`src/rtl/pulse_det_pkg.sv`:
```
// Shared types and helpers for the multi-channel rising-edge count detector.
package pulse_det_pkg;

   typedef enum logic [1:0] {
      IDLE     = 2'b00,
      COUNTING = 2'b01,
      ALERT    = 2'b10
   } det_state_e;

   // Legal when THRESH fits the counter and WINDOW fits the timer.
   function automatic bit det_params_ok(
      input int unsigned nch,
      input int unsigned cnt_w,
      input int unsigned thresh,
      input int unsigned window,
      input int unsigned win_w,
      input int unsigned sticky
   );
      return (nch >= 1) && (cnt_w >= 1) && (cnt_w < 32) &&
             (thresh >= 1) && (thresh <= (32'd1 << cnt_w) - 32'd1) &&
             (win_w >= 1) && (win_w < 32) && (window < (32'd1 << win_w)) &&
             (sticky <= 1);
   endfunction

endpackage

```
`src/rtl/pulse_det_channel.sv`:
```
// One detector channel: edge detect, count/window FSM, registered alert and count.
module pulse_det_channel
   import pulse_det_pkg::*;
#(
   parameter int unsigned CNT_W  = 4,
   parameter int unsigned THRESH = 3,
   parameter int unsigned WINDOW = 0,
   parameter int unsigned WIN_W  = 8,
   parameter int unsigned STICKY = 1
) (
   input  logic             clk,
   input  logic             rst_n,
   input  logic             insig_i,
   input  logic             clear_i,
   output logic             alert_o,
   output logic [CNT_W-1:0] count_o
);

   localparam logic [CNT_W-1:0] THR_M1   = CNT_W'(THRESH - 1);
   localparam logic [WIN_W-1:0] WIN_LAST = WIN_W'(WINDOW - 1);

   det_state_e       state_q;
   logic [CNT_W-1:0] count_q;
   logic [WIN_W-1:0] timer_q;
   logic             prev_q;
   logic             alert_q;
   logic             rise;

   assign rise = insig_i & ~prev_q;

   always_ff @(posedge clk or negedge rst_n) begin
      if (!rst_n) begin
         state_q <= IDLE;
         count_q <= '0;
         timer_q <= '0;
         prev_q  <= 1'b0;
         alert_q <= 1'b0;
      end else begin
         prev_q <= insig_i;
         if (clear_i) begin
            state_q <= IDLE;
            count_q <= '0;
            timer_q <= '0;
            alert_q <= 1'b0;
         end else begin
            case (state_q)
               IDLE: begin
                  if (rise) begin
                     count_q <= CNT_W'(1);
                     timer_q <= '0;
                     if (THRESH == 1) begin
                        state_q <= ALERT;
                        alert_q <= 1'b1;
                     end else begin
                        state_q <= COUNTING;
                     end
                  end
               end
               COUNTING: begin
                  if (rise) begin
                     count_q <= count_q + 1'b1;
                     timer_q <= '0;
                     if (count_q == THR_M1) begin
                        state_q <= ALERT;
                        alert_q <= 1'b1;
                     end
                  end else if ((WINDOW != 0) && (timer_q == WIN_LAST)) begin
                     state_q <= IDLE;
                     count_q <= '0;
                     timer_q <= '0;
                  end else begin
                     timer_q <= timer_q + 1'b1;
                  end
               end
               ALERT: begin
                  // One-shot mode re-arms here; a rise in this cycle starts a new count.
                  if (STICKY == 0) begin
                     timer_q <= '0;
                     if (rise && (THRESH == 1)) begin
                        count_q <= CNT_W'(1);
                     end else if (rise) begin
                        state_q <= COUNTING;
                        count_q <= CNT_W'(1);
                        alert_q <= 1'b0;
                     end else begin
                        state_q <= IDLE;
                        count_q <= '0;
                        alert_q <= 1'b0;
                     end
                  end
               end
               default: begin
                  state_q <= IDLE;
                  count_q <= '0;
                  timer_q <= '0;
                  alert_q <= 1'b0;
               end
            endcase
         end
      end
   end

   assign alert_o = alert_q;
   assign count_o = count_q;

endmodule

```
`src/rtl/pulse_count_detector.sv`:
```
// Multi-channel rising-edge counter with per-channel alert and a registered any-alert summary.
module pulse_count_detector
   import pulse_det_pkg::*;
#(
   parameter int unsigned NCH    = 4,
   parameter int unsigned CNT_W  = 4,
   parameter int unsigned THRESH = 3,
   parameter int unsigned WINDOW = 0,
   parameter int unsigned WIN_W  = 8,
   parameter int unsigned STICKY = 1
) (
   input  logic                 clk,
   input  logic                 reset,
   input  logic [NCH-1:0]       insig,
   input  logic [NCH-1:0]       clear,
   output logic [NCH-1:0]       alert,
   output logic [NCH*CNT_W-1:0] count,
   output logic                 any_alert
);

   logic any_alert_q;

   if (!det_params_ok(NCH, CNT_W, THRESH, WINDOW, WIN_W, STICKY)) begin : g_param_err
      $error("pulse_count_detector: illegal parameter combination");
   end

   for (genvar g = 0; g < NCH; g++) begin : g_ch
      pulse_det_channel #(
         .CNT_W (CNT_W),
         .THRESH(THRESH),
         .WINDOW(WINDOW),
         .WIN_W (WIN_W),
         .STICKY(STICKY)
      ) u_ch (
         .clk    (clk),
         .rst_n  (reset),
         .insig_i(insig[g]),
         .clear_i(clear[g]),
         .alert_o(alert[g]),
         .count_o(count[g*CNT_W +: CNT_W])
      );
   end

   always_ff @(posedge clk or negedge reset) begin
      if (!reset) begin
         any_alert_q <= 1'b0;
      end else begin
         any_alert_q <= |alert;
      end
   end

   assign any_alert = any_alert_q;

endmodule

```
`config.mk`:
```
export PLATFORM = ihp-sg13g2
export DESIGN_NAME = pulse_count_detector
export DESIGN_NICKNAME = d
export VERILOG_FILES = /design/src/rtl/pulse_det_pkg.sv /design/src/rtl/pulse_det_channel.sv /design/src/rtl/pulse_count_detector.sv
export SDC_FILE = /design/constraint.sdc
export NUM_CORES = 1
export LEC_CHECK = 0
export BUFFER_PORTS_ARGS = -buffer_cell sg13g2_buf_2
export CAP_MARGIN = 10
export CORE_MARGIN = 20
export CORE_UTILIZATION = 50
export DETAILED_ROUTE_END_ITERATION = 7
export PLACE_DENSITY = 0.76
export SLEW_MARGIN = 20
export SYNTH_ARGS = -nofsm -noshare
export SYNTH_HDL_FRONTEND = slang
export SYNTH_SLANG_ARGS = --single-unit
```
`constraint.sdc`:
```
create_clock -name clk -period 0.9 [get_ports clk]
set_input_delay 0.135 -clock clk [delete_from_list [all_inputs] [get_ports clk]]
set_output_delay 0.135 -clock clk [all_outputs]
set_load 0.05 [all_outputs]
```
==> Yosys cells after proc, flatten, opt, wreduce, memory -nomap -nowiden <==
Cells that the tools add are included.
{ "word_totals": {"register_bits": 33, "in_bits": 10, "out_inout_bits": 21, "elab_cells": 134} }
{ "classes": {"add_sub_neg": 4, "eq_ne": 32, "muxes": 52, "bitwise": 8, "n_reduce_logical": 21} }
{ "ops": {"columns": ["op", "n"], "rows": [
  ["2-to-1 mux 4 bit", 12],
  ["one-hot mux 4 bit (3 select lines)", 4],
  ["inequality test 3 x 2 -> 1 bit (second input constant)", 12],
  ["2-to-1 mux 2 bit", 16],
  ["one-hot mux 2 bit (3 select lines)", 4],
  ["AND reduction 3 bit", 8],
  ["adder 4 x 1 -> 4 bit (second input constant)", 4],
  ["equality test 4 x 2 -> 1 bit (second input constant)", 4],
  ["AND reduction 4 bit", 4],
  ["2-to-1 mux 1 bit", 12],
  ["equality test 2 x 1 -> 1 bit (second input constant)", 4],
  ["equality test 2 bit (second input constant)", 4],
  ["logical NOT 2 bit", 4],
  ["inequality test 2 x 1 -> 1 bit (second input constant)", 4],
  ["inequality test 2 bit (second input constant)", 4],
  ["one-hot mux 1 bit (2 select lines)", 4],
  ["OR reduction 2 bit", 4],
  ["AND 1 bit", 4],
  ["NOT 1 bit", 4],
  ["OR reduction 4 bit", 1]
]} }

==> Longest topological paths before layout <==
Gate-level depths: netlist of the first run.
{ "depth": {"ltp_word": 5, "mapped_depth": 5} }

==> Modules after synthesis <==
From an unflattened synthesis of the first run, not the netlist that was laid out.
{ "unflattened": {"hier_cells": 173, "area_unflattened_um2": 3026.3} }
{ "modules_own_cells": {"columns": ["mod", "n_inst", "cells_per_inst", "area_per_inst_um2", "seq_area_each_um2"], "rows": [
  ["pulse_det_channel (g_ch[0].u_ch ...)", 3, 43, 736.6, 391.9],
  ["pulse_det_channel (g_ch[3].u_ch)", 1, 42, 753.0, 391.9],
  ["pulse_count_detector", 1, 2, 63.5, 49.0]
]} }

==> Least setup slack after synthesis of the first run <==
Ideal clock, no wire load.
{ "synth_timing": {"kind": "register to register", "startpoint": "register g_ch[1].u_ch.count_q[1]", "endpoint": "register g_ch[1].u_ch.state_q[1]", "setup_ns": 0.120, "t_arrival_ns": 0.876, "slack_ns": -0.096, "path_stages_with_launch": 5, "path_buffers": 0, "period_less_slack_ns": 0.996, "path_cell_list": "dfrbpq_1 nor2b_1 nand4_1 mux2_1 nor2_1"} }
{ "synth_via": {"elab_chain_len": 3} }
{ "synth_rtl": {"columns": ["element", "line", "text"], "rows": [
  ["from (decl)", "pulse_det_channel.sv:23", "logic [CNT_W-1:0] count_q;"],
  ["from (signal assigned)", "pulse_det_channel.sv:61", "count_q <= count_q + 1'b1;"],
  ["equality test 4 x 2 -> 1 bit", "pulse_det_channel.sv:63", "if (count_q == THR_M1) begin"],
  ["inequality test 3 x 2 -> 1 bit (no line)", null, null],
  ["AND reduction 4 bit (no line)", null, null],
  ["to (signal assigned)", "pulse_det_channel.sv:64", "state_q <= ALERT;"],
  ["to (signal assigned)", "pulse_det_channel.sv:68", "state_q <= IDLE;"],
  ["to (signal assigned)", "pulse_det_channel.sv:82", "state_q <= COUNTING;"],
  ["to (decl)", "pulse_det_channel.sv:22", "det_state_e state_q;"]
]} }
Every way passes these cells.
A chain may end at the register's enable or synchronous reset.

==> Final worst setup path of the first run <==
{ "layout_timing": {"startpoint": "register g_ch[0].u_ch.state_q[1]", "endpoint": "register g_ch[0].u_ch.count_q[3]"} }
{ "layout_via": {"elab_chain_len": 3} }
{ "layout_rtl": {"columns": ["element", "line", "text"], "rows": [
  ["from (decl)", "pulse_det_channel.sv:22", null],
  ["from (signal assigned)", "pulse_det_channel.sv:33", "state_q <= IDLE;"],
  ["from (signal assigned)", "pulse_det_channel.sv:41", "state_q <= IDLE;"],
  ["from (signal assigned)", "pulse_det_channel.sv:52", "state_q <= ALERT;"],
  ["equality test 2 x 1 -> 1 bit, or another cell as far along", null, null],
  ["inequality test 3 x 2 -> 1 bit (no line), or another cell as far along", null, null],
  ["AND reduction 3 bit (no line) or 2-to-1 mux 4 bit (tied branches)", null, null],
  ["to (signal assigned)", "pulse_det_channel.sv:61", null],
  ["to (decl)", "pulse_det_channel.sv:23", null]
]} }
Several ways; a longest one is shown, not always the timed one.

==> results.md, run 1 <==
* Crit Path Category: register to register
* Min Hold Slack at ~0.045 ns
* Final design area excluding fillers at 3800 um2
* Req. time, crit path at 1.01 ns
* Max H-tree Level at 3
* Skew final at 0.00468 ns
* Pwr dens at just over 800 nW/um2
* Reg2Reg Setup Slack at 0.03 ns
* CTS clk-pin slew, worst paths at about 0.040 ns
* Top layer in use: Metal4
* Clock Latency Late Sink at between 0.2 and 0.25 ns
* Main synth FF type: dfrbpq_1
* Min Tclk post-route at between 0.8 and 0.9 ns
* Max Freq at ~1200 MHz
* R2r endpoint: g_ch[0].u_ch.count_o[3]
* DP HPWL at a little under 4 mm
* Slew margin rel. at 92.7%
* Hold Crit Class: input port to register
* Distinct cell type count after synthesis at 29
* Clk buf depth at 2
* Vias in the first global route at 1473
* Total grt overflow at 0
* Worst slew pin tran at 0.184 ns
* Placed instance area at 3470 um2
* Die height at 118 um
* CP max-delay cell: dfrbpq_1
* Syn-to-layout area delta at 23.7%
* Maximum vdd drop at about 5000 uV
* Max FO, Critical Path at 5
* CTS root buffer: buf_4
* HP Start: clear[0]
* Die X at ~120 um
* Setup TNS at 0 ns
* Syn Inst Count at between 150 and 200
* Setup violators final at 0
* Hold EP: g_ch[0].u_ch.state_q[1]
* Port Buffer Count at 30
* Slew Limit Fails at 0
* Xor and xnor fraction of the mapped netlist area at 0.944%
* Fraction of the mapped netlist area in compound gates at 13.2%
* Total Die Area at between 10000 and 15000 um2
* Post-Syn Area per Cell at roughly 17 um2
* Pin count of the biggest net entering global routing at 9
* I/O Pins at 31
* Leakage at 152 nW
* Rows at 20
* Register area share after synthesis at 52.6%
* Via-per-instance ratio at 5.73
* Crit-path cells: a21o_1 > a21o_2 > nand4_1 > mux2_1
* DRC viols at 0
* Area contributors post-synth: dfrbpq_1 53%, a21oi_1 5.6%, nor2b_1 4.1%
* GPL Wtd Cong at about 0.5
* CTS tree: built
* Syn_nets at 196
* Layout Nets at 260
* Most common cell in the netlist: dfrbpq_1
* Max-fanout violation count at 0
* Layout cell share with drive strength beyond 1 at 24.7%
* Top cells by count, synth: 33 x dfrbpq_1, 19 x a21oi_1, 14 x nor2b_1, 13 x nand2b_1, 12 x nor2_1
* DR iter-0 viols at 77
* Metal3 WL post-DR at 2.36 mm
* Core area at 5910 um2
* Tapcells at 0
* Mux cell area share after synthesis at 2.36%
* Total routed wirelength at 5.33 mm
* Worst Setup End Kind: register
* Initial antenna violation count at 0
* Avg WL per Cell at roughly 21 um
* Number of diodes at 0
* Endpoints failing hold at 0
* Reg2Reg Launch Point: g_ch[0].u_ch.state_q[1]
* DR WL Metal4 at approximately 33 um
* Final critical-path share of the clock period at 96.6%
* CP Launch Type: register
* Detail Route Antenna Nets at 0
* Yosys warns at 1
* Cell area after synthesis at 3080 um2
* CTS Buf Count at 9
* CP Data Arrival Time at roughly 0.97 ns
* WHS Path Cells at 2
* Depth of the most critical reg-to-reg path at 4
* Max-Cap Viols at 0
* All-Layer GR Usage at under 10%
* Detailed Routing Iterations Pass 1 at 4
* Metal2 wire length at 2.93 mm
* Final Instance Count excl. Fillers at around 260
* CTS sink cnt at 33
* Max incr delay on CP at ~0.22 ns
* Critical path startpoint: g_ch[0].u_ch.state_q[1]
* Largest family of logic cells by synthesized area: simple AND/OR/NAND/NOR gates
* Status: finished, final reports clean
* First-pass GRT wire length at 8.40 mm
* Share of the synthesized area in the top cell type at 52.6%
* Area leader, netlist: dfrbpq_1
* Simple-Gate Fraction of Synth Area at between 20 and 30%
* FF+latch count, synth at 33
* Initial Util at approximately half
* Placed insts at 231
* Vias at 1462
[critical path, delay by kind of cell, from the launching register on]
kind               cells  cell delay [ns]
AOI/OAI and AO/OA      2             0.23
DFF                    1             0.22
muxes                  1             0.16
and+or+nand+nor        1             0.15
[registers in the layout, summed over array words and instances (netlist names)]
signal / flops
g_ch.u_ch.count_o: 16
g_ch.u_ch.state_q: 8
g_ch.u_ch.alert_o: 4
g_ch.u_ch.prev_q: 4
any_alert: 1
[where the power goes]
group | total [mW] | switching (mW) | internal (mW)
clock | 0.740 | 0.352 | 0.389
sequential | 2.09 | 0.0401 | 2.05
combinational | 0.312 | 0.175 | 0.137
[per-stage QoR]
step	total power [mW]	util, %	worst slack, ns
detailed placement	2.38	58.6	0.0148
finish	3.14	64.3	0.0310
CTS	3.13	61.7	0.00853
global route	3.26	64.3	-0.0101
floorplan	2.27	-	-0.00485
global placement	2.38	58.6	0.0158
[repair_timing]
item                       in CTS  in global routing
gates resized for setup         0                 15
setup buffers                   0                  4
hold buffers                    1                  3
hold endpoints to repair        1                  3
setup endpoints to repair       0                 12
[final cells by class]
| class | instances | area (um2) |
|---|---|---|
| Clock inverter | 7 | 38.1 |
| Multi-Input combinational cell | 138 | 1390 |
| Sequential cell | 33 | 1630 |
| Inverter | 9 | 49.0 |
| Timing Repair Buffer | 59 | 562 |
| Clock buffer | 9 | 131 |
| Fill cell | 309 | 2110 |
[cell usage in the layout, fill, tap and decap left out, types with 2 or more instances in the layout]
cell,count
inv_1,16
buf_4,10
nor2b_1,13
or2_1,3
nor2_1,12
mux2_1,4
dfrbpq_2,10
a21o_1,5
and2_1,4
a221oi_1,2
nand2_1,11
or4_1,2
nor4_1,6
nand4_1,4
o21ai_1,10
dfrbpq_1,23
a21oi_1,19
buf_1,20
nand2b_1,13
dlygate4sd3_1,4
nor4_2,3
nor3_1,6
a22oi_1,2
nand3_1,10
buf_8,2
nor2b_2,3
buf_2,32
[logic make-up (layout without fill, tap and decap cells)]
logic type / Yosys count / in the layout
muxes: 4 / 4
DFF: 33 / 33
and+or+nand+nor: 92 / 92
buffers and inverters: 15 / 84
xor gates and xnor gates: 2 / 2
AOI/OAI and AO/OA: 40 / 40
[how the worst max path moves through the flow]
stage	slack (ns)	to
after global routing	-0.01	g_ch[0].u_ch.count_o[3]
after CTS	0.009	g_ch[0].u_ch.state_q[1]
final	0.03	g_ch[0].u_ch.count_o[3]
after detailed placement	0.01	g_ch[0].u_ch.state_q[1]
after floorplan	-0.005	g_ch[1].u_ch.state_q[1]
after global placement	0.02	g_ch[0].u_ch.state_q[1]
[metal layers]
layer,up-vias,track usage [%]
Metal1,814,-
Metal2,636,13.2
Metal3,12,9.11
Metal4,0,0
Metal5,-,0
Note: power is estimated with default switching activity, not from simulation.
==> run 2: changes to the inputs <==
--- a/config.mk
+++ b/config.mk
@@ -11,6 +11,7 @@
 export CORE_UTILIZATION = 50
 export DETAILED_ROUTE_END_ITERATION = 7
 export PLACE_DENSITY = 0.76
+export REMOVE_ABC_BUFFERS = 1
 export SLEW_MARGIN = 20
 export SYNTH_ARGS = -nofsm -noshare
 export SYNTH_HDL_FRONTEND = slang
==> run 2 against run 1 <==
Via count grew 2.7%. Sequential share of layout area shrank 0.30 points. Highest routed layer unchanged. Clock power shrank 0.5%. Final area shrank 0.19%. Total power shrank 0.30%. Critical path depth grew 1. Hold slack gained 0.012 ns. Sequential cell count is the same. Die area is the same. First-iteration DRC count shrank 45%. Clock skew shrank 0.0016 ns. Maximum frequency is essentially flat.
==> results.md, run 2 (synthesis results as in run 1) <==
* Status: finished, final reports clean
* CTS Buf Count at 9
* Via-per-instance ratio at roughly 5.8
* DP HPWL at 4.28 mm
* Req. time, crit path at 1.00 ns
* CTS sink cnt at 33
* Skew final at 0.00308 ns
* Layout Nets at 262
* Max-Cap Viols at 0
* Slew Limit Fails at 0
* Hold Crit Class: input port to register
* Vias at 1501
* Maximum vdd drop at 6580 uV
* DR WL Metal4 at 39 um
* Die X at between 100 and 150 um
* Max-fanout violation count at 0
* Total Die Area at 14000 um2
* Placed instance area at roughly 3500 um2
* Commonest non-fill, non-tap cells in the layout: 34 x buf_2, 31 x dfrbpq_1, 20 x buf_1, 19 x a21oi_1, 16 x inv_1
* Leakage at 150 nW
* Worst Setup End Kind: register
* Metal3 WL post-DR at 2.44 mm
* Pwr dens at 825 nW/um2
* Fill cells at 315
* Number of diodes at 0
* Min Hold Slack at between 0.05 and 0.06 ns
* Slew margin rel. at 91.4%
* Max H-tree Level at 3
* DRC viols at 0
* Final critical-path share of the clock period at 96.6%
* Pin count of the biggest net entering global routing at 9
* Tapcells at 0
* Layout cell share with drive strength beyond 1 at 22.2%
* All-Layer GR Usage at 5.54%
* Worst slew pin tran at 0.215 ns
* Crit Path Category: register to register
* Avg WL per Cell at 21.8 um
* Final Instance Count excl. Fillers at 257
* Vias in the first global route at 1500
* Metal2 wire length at 3.11 mm
* First-pass GRT wire length at 8.62 mm
* Commonest non-fill, non-tap cell in the layout: buf_2
* CTS tree: built
* Core area at 5910 um2
* Initial Util at roughly half
* CP Data Arrival Time at 0.97 ns
* I/O Pins at 31
* Max Freq at between 1000 and 1500 MHz
* Detailed Routing Iterations Pass 1 at 4
* Initial antenna violation count at 0
* Total routed wirelength at 5.59 mm
* Clk buf depth at 2
* CP Launch Type: register
* CTS root buffer: buf_4
* Rows at 20
* DR iter-0 viols at 42
* Endpoints failing hold at 0
* Detail Route Antenna Nets at 0
* CTS clk-pin slew, worst paths at 0.04 ns
* Max FO, Critical Path at 5
* Clock Latency Late Sink at 0.22 ns
* Port Buffer Count at 30
* Syn-to-layout area delta at 23.4%
* Placed insts at 234
* Setup violators final at 0
* Final design area excluding fillers at 3800 um2
* Min Tclk post-route at 0.869 ns
* Die height at 118 um
* GPL Wtd Cong at 0.492
* Total grt overflow at 0
* Max reg flops at 16
[run 2: cell types whose count changed in the layout (fill, tap and decap cells not counted), sizes merged]
cell | previous run | this run
buf | 64 | 66
[run 2: cell type report]
type | count | area (um2) | share of cell area, %
Clock buffer | 9 | 131 | 3.44
Clock inverter | 7 | 38.1 | 1.00
Inverter | 9 | 49.0 | 1.29
Multi-Input combinational cell | 138 | 1400 | 36.8
Sequential cell | 33 | 1620 | 42.7
Timing Repair Buffer | 61 | 562 | 14.8
[run 2: worst paths after layout]
| kind | from | endpoint | slack [ns] | cells after the start |
|---|---|---|---|---|
| setup / recovery | g_ch[0].u_ch.state_q[1] | g_ch[0].u_ch.count_o[3] | 0.03 | 5 |
| hold / removal | clear[0] | g_ch[0].u_ch.state_q[1] | 0.06 | 2 |
| setup reg to reg | g_ch[0].u_ch.state_q[1] | g_ch[0].u_ch.count_o[3] | 0.03 | 5 |
| hold reg to reg | g_ch[0].u_ch.alert_o | g_ch[0].u_ch.alert_o | 0.31 | 2 |
| max in group asynchronous | reset | g_ch[3].u_ch.prev_q | 0.47 | 2 |
| min in group asynchronous | reset | g_ch[2].u_ch.alert_o | 0.15 | 1 |
[run 2: routing by layer]
layer,up-vias,global-route usage (%),share of wire [%]
Metal1,817,-,-
Metal2,670,13.5,56
Metal3,14,9.19,44
Metal4,0,0,0.70
Metal5,-,0,0
[run 2: power breakdown]
group	total, mW	internal (mW)	switching [mW]
Sequential	2.07	2.04	0.0269
Combinational	0.329	0.139	0.190
Clock	0.736	0.389	0.347
Total	3.13	2.57	0.564
[run 2: repair_timing]
item,4_1_cts,5_1_grt
endpoints found under the setup margin,2,12
hold buffers,1,3
hold endpoints to repair,1,3
setup buffers,0,3
pin swaps,0,5
resized for setup,1,11
[run 2: per-stage QoR]
stage	setup slack, ns	setup TNS (ns)	util, %	power, mW
3_5_place_dp	-0.0385	-0.0385	58.8	2.39
2_1_floorplan	-0.0980	-0.256	-	2.26
3_3_place_gp	0.0200	0	58.8	2.38
4_1_cts	0.0185	0	62.1	3.13
6_report	0.0307	0	64.2	3.13
5_1_grt	-0.00841	-0.00997	64.2	3.24
[run 2: critical path, cell delays in order (launching register included)]
cell	delay, ns
dfrbpq_1	0.21
a21o_1	0.14
buf_1	0.08
a21o_1	0.13
nor2_1	0.08
mux2_1	0.11
==> run 3: changes to the inputs <==
--- a/config.mk
+++ b/config.mk
@@ -8,9 +8,9 @@
 export BUFFER_PORTS_ARGS = -buffer_cell sg13g2_buf_2
 export CAP_MARGIN = 10
 export CORE_MARGIN = 20
-export CORE_UTILIZATION = 50
+export CORE_UTILIZATION = 60
 export DETAILED_ROUTE_END_ITERATION = 7
-export PLACE_DENSITY = 0.76
+export PLACE_DENSITY = 0.85
 export REMOVE_ABC_BUFFERS = 1
 export SLEW_MARGIN = 20
 export SYNTH_ARGS = -nofsm -noshare
==> constraint.sdc (replaced) <==
create_clock -name clk -period 1.1 [get_ports clk]
set_input_delay 0.165 -clock clk [delete_from_list [all_inputs] [get_ports clk]]
set_output_delay 0.165 -clock clk [all_outputs]
set_load 0.05 [all_outputs]
==> run 3 against run 2 <==
Sequential share of layout area rose by 2.9 points. Largest power group unchanged. Die area is 11% lower. Hold slack got worse by 0.017 ns. Count of clock-buffer cells in the layout unchanged. Clock skew is essentially flat. Total power shrank 19%. Sequential cell count unchanged. Combinational power shrank 35%. Worst setup slack better by 0.12 ns. Critical path depth decreased by 1. Critical path type unchanged. Routed wire length shrank 6.2%. Clock power fell by 18%.
==> results.md, run 3 (synthesis results as in run 1) <==
* Status: finished, final reports clean
* CTS root buffer: buf_4
* Max-Cap Viols at 0
* PostCTS Resize Cnt at 0
* Clk buf depth at 2
* Register area at 1620 um2
* Area occupied by multi-input gates at 1360 um2
* Layout cell share with drive strength beyond 1 at 19.5%
* Total setup buffers inserted after CTS at 0
* Setup violators final at 0
* Pwr dens at 711 nW/um2
* Initial Util at 63.6%
* Detail Route Antenna Nets at 0
* DR iter-0 viols at between 100 and 150
* Initial antenna violation count at 0
* Layout Nets at 241
* Rows at 18
* Req. time, crit path at 1.20 ns
* Vias at 1494
* Clock Latency Late Sink at 0.22 ns
* Worst Setup End Kind: register
* Final critical-path share of the clock period at 86.6%
* CP Launch Type: register
* Hold Crit Class: input port to register
* Max FO, Critical Path at 8
* Syn-to-layout area delta at 15.2%
* Commonest non-fill, non-tap cell in the layout: dfrbpq_1
* Tapcells at 0
* DP HPWL at 4.20 mm
* CTS tree: built
* First-pass GRT wire length at 8.37 mm
* Max reg flops at 16
* Avg WL per Cell at 22.2 um
* Final Instance Count excl. Fillers at ~240
* CTS Buf Count at 9
* Maximum vdd drop at 5550 uV
* Endpoints failing hold at 0
* Detailed Routing Iterations Pass 1 at 4
* Die height at 112 um
* Total routed wirelength at 5.24 mm
* Commonest non-fill, non-tap cells in the layout: 33 x dfrbpq_1, 31 x buf_2, 19 x a21oi_1, 16 x inv_1, 14 x nor2b_1
* Vias in the first global route at 1410
* Fill cells at 202
* I/O Pins at 31
* DRC viols at 0
* CTS clk-pin slew, worst paths at 0.04 ns
* Setup TNS at 0 ns
* Placed insts at 220
* Worst slew pin tran at roughly 0.28 ns
* Slew margin rel. at between 80% and 90%
* Number of diodes at 0
* Leakage at 104 nW
* Hold Buf Count CTS at 0
* Fin util at 73.3%
* CTS sink cnt at 33
* Port Buffer Count at 30
* Total grt overflow at 0
* Skew final at roughly 0.0030 ns
* Core area at approximately 4800 um2
* All-Layer GR Usage at 6.15%
* Via-per-instance ratio at 6.33
* Pin count of the biggest net entering global routing at 9
* Slew Limit Fails at 0
* CP Data Arrival Time at 1.06 ns
* Die X at between 100 and 150 um
* Crit Path Category: register to register
* Unrepaired setup endpoints after global routing: no
* GPL Wtd Cong at 0.508
* Min Tclk post-route at 0.952 ns
* Max Freq at 1050 MHz
* Max-fanout violation count at 0
* Max H-tree Level at 3
* Total Die Area at 12500 um2
==> run 3: stage by stage <==
stage | area [um2] | worst slack, ns | power, mW | hold WS (ns)
floorplan | 3030 | 0.102 | 1.85 | 0.197
global placement | 3370 | 0.203 | 1.93 | 0.262
detailed placement | 3370 | 0.159 | 1.94 | 0.266
CTS | 3540 | 0.154 | 2.54 | 0.0321
global route | 3540 | 0.0900 | 2.61 | 0.0248
finish | 3540 | 0.148 | 2.52 | 0.0406
==> run 3: worst paths after layout <==
check	from	to	slack (ns)	cells after the start
min in group asynchronous	reset	g_ch[2].u_ch.state_q[0]	0.16	1
min reg2reg	g_ch[0].u_ch.alert_o	g_ch[0].u_ch.alert_o	0.31	2
max in group asynchronous	reset	g_ch[1].u_ch.count_o[2]	0.55	3
min	insig[2]	g_ch[2].u_ch.prev_q	0.04	1
max reg2reg	g_ch[0].u_ch.state_q[0]	g_ch[0].u_ch.count_o[3]	0.15	4
max	g_ch[0].u_ch.state_q[0]	g_ch[0].u_ch.count_o[3]	0.15	4
==> run 3: layout make-up <==
cell class	count	share of cell area [%]
flip-flops and latches	33	45.6
multi-input cells	138	38.5
repair buffers	40	9.78
clock buffers	9	3.69
inverters	9	1.38
clock inverters	7	1.08
==> run 3: where the power goes <==
part           switching [mW]  internal (mW)
Clock                   0.284          0.318
Combinational           0.129         0.0834
Sequential             0.0389           1.67
==> run 3: layer usage <==
metal   GRT usage [%]  wire length, um
Metal2           17.1             2940
Metal3           8.58             2130
Metal4         0.0782              178
Metal5              0                0
==> run 3: worst max-delay path: stages, from the launching register on <==
cell and delay [ns]:
dfrbpq_1 0.25, a21o_1 0.17, a21o_2 0.11, nand4_1 0.14, mux2_1 0.16
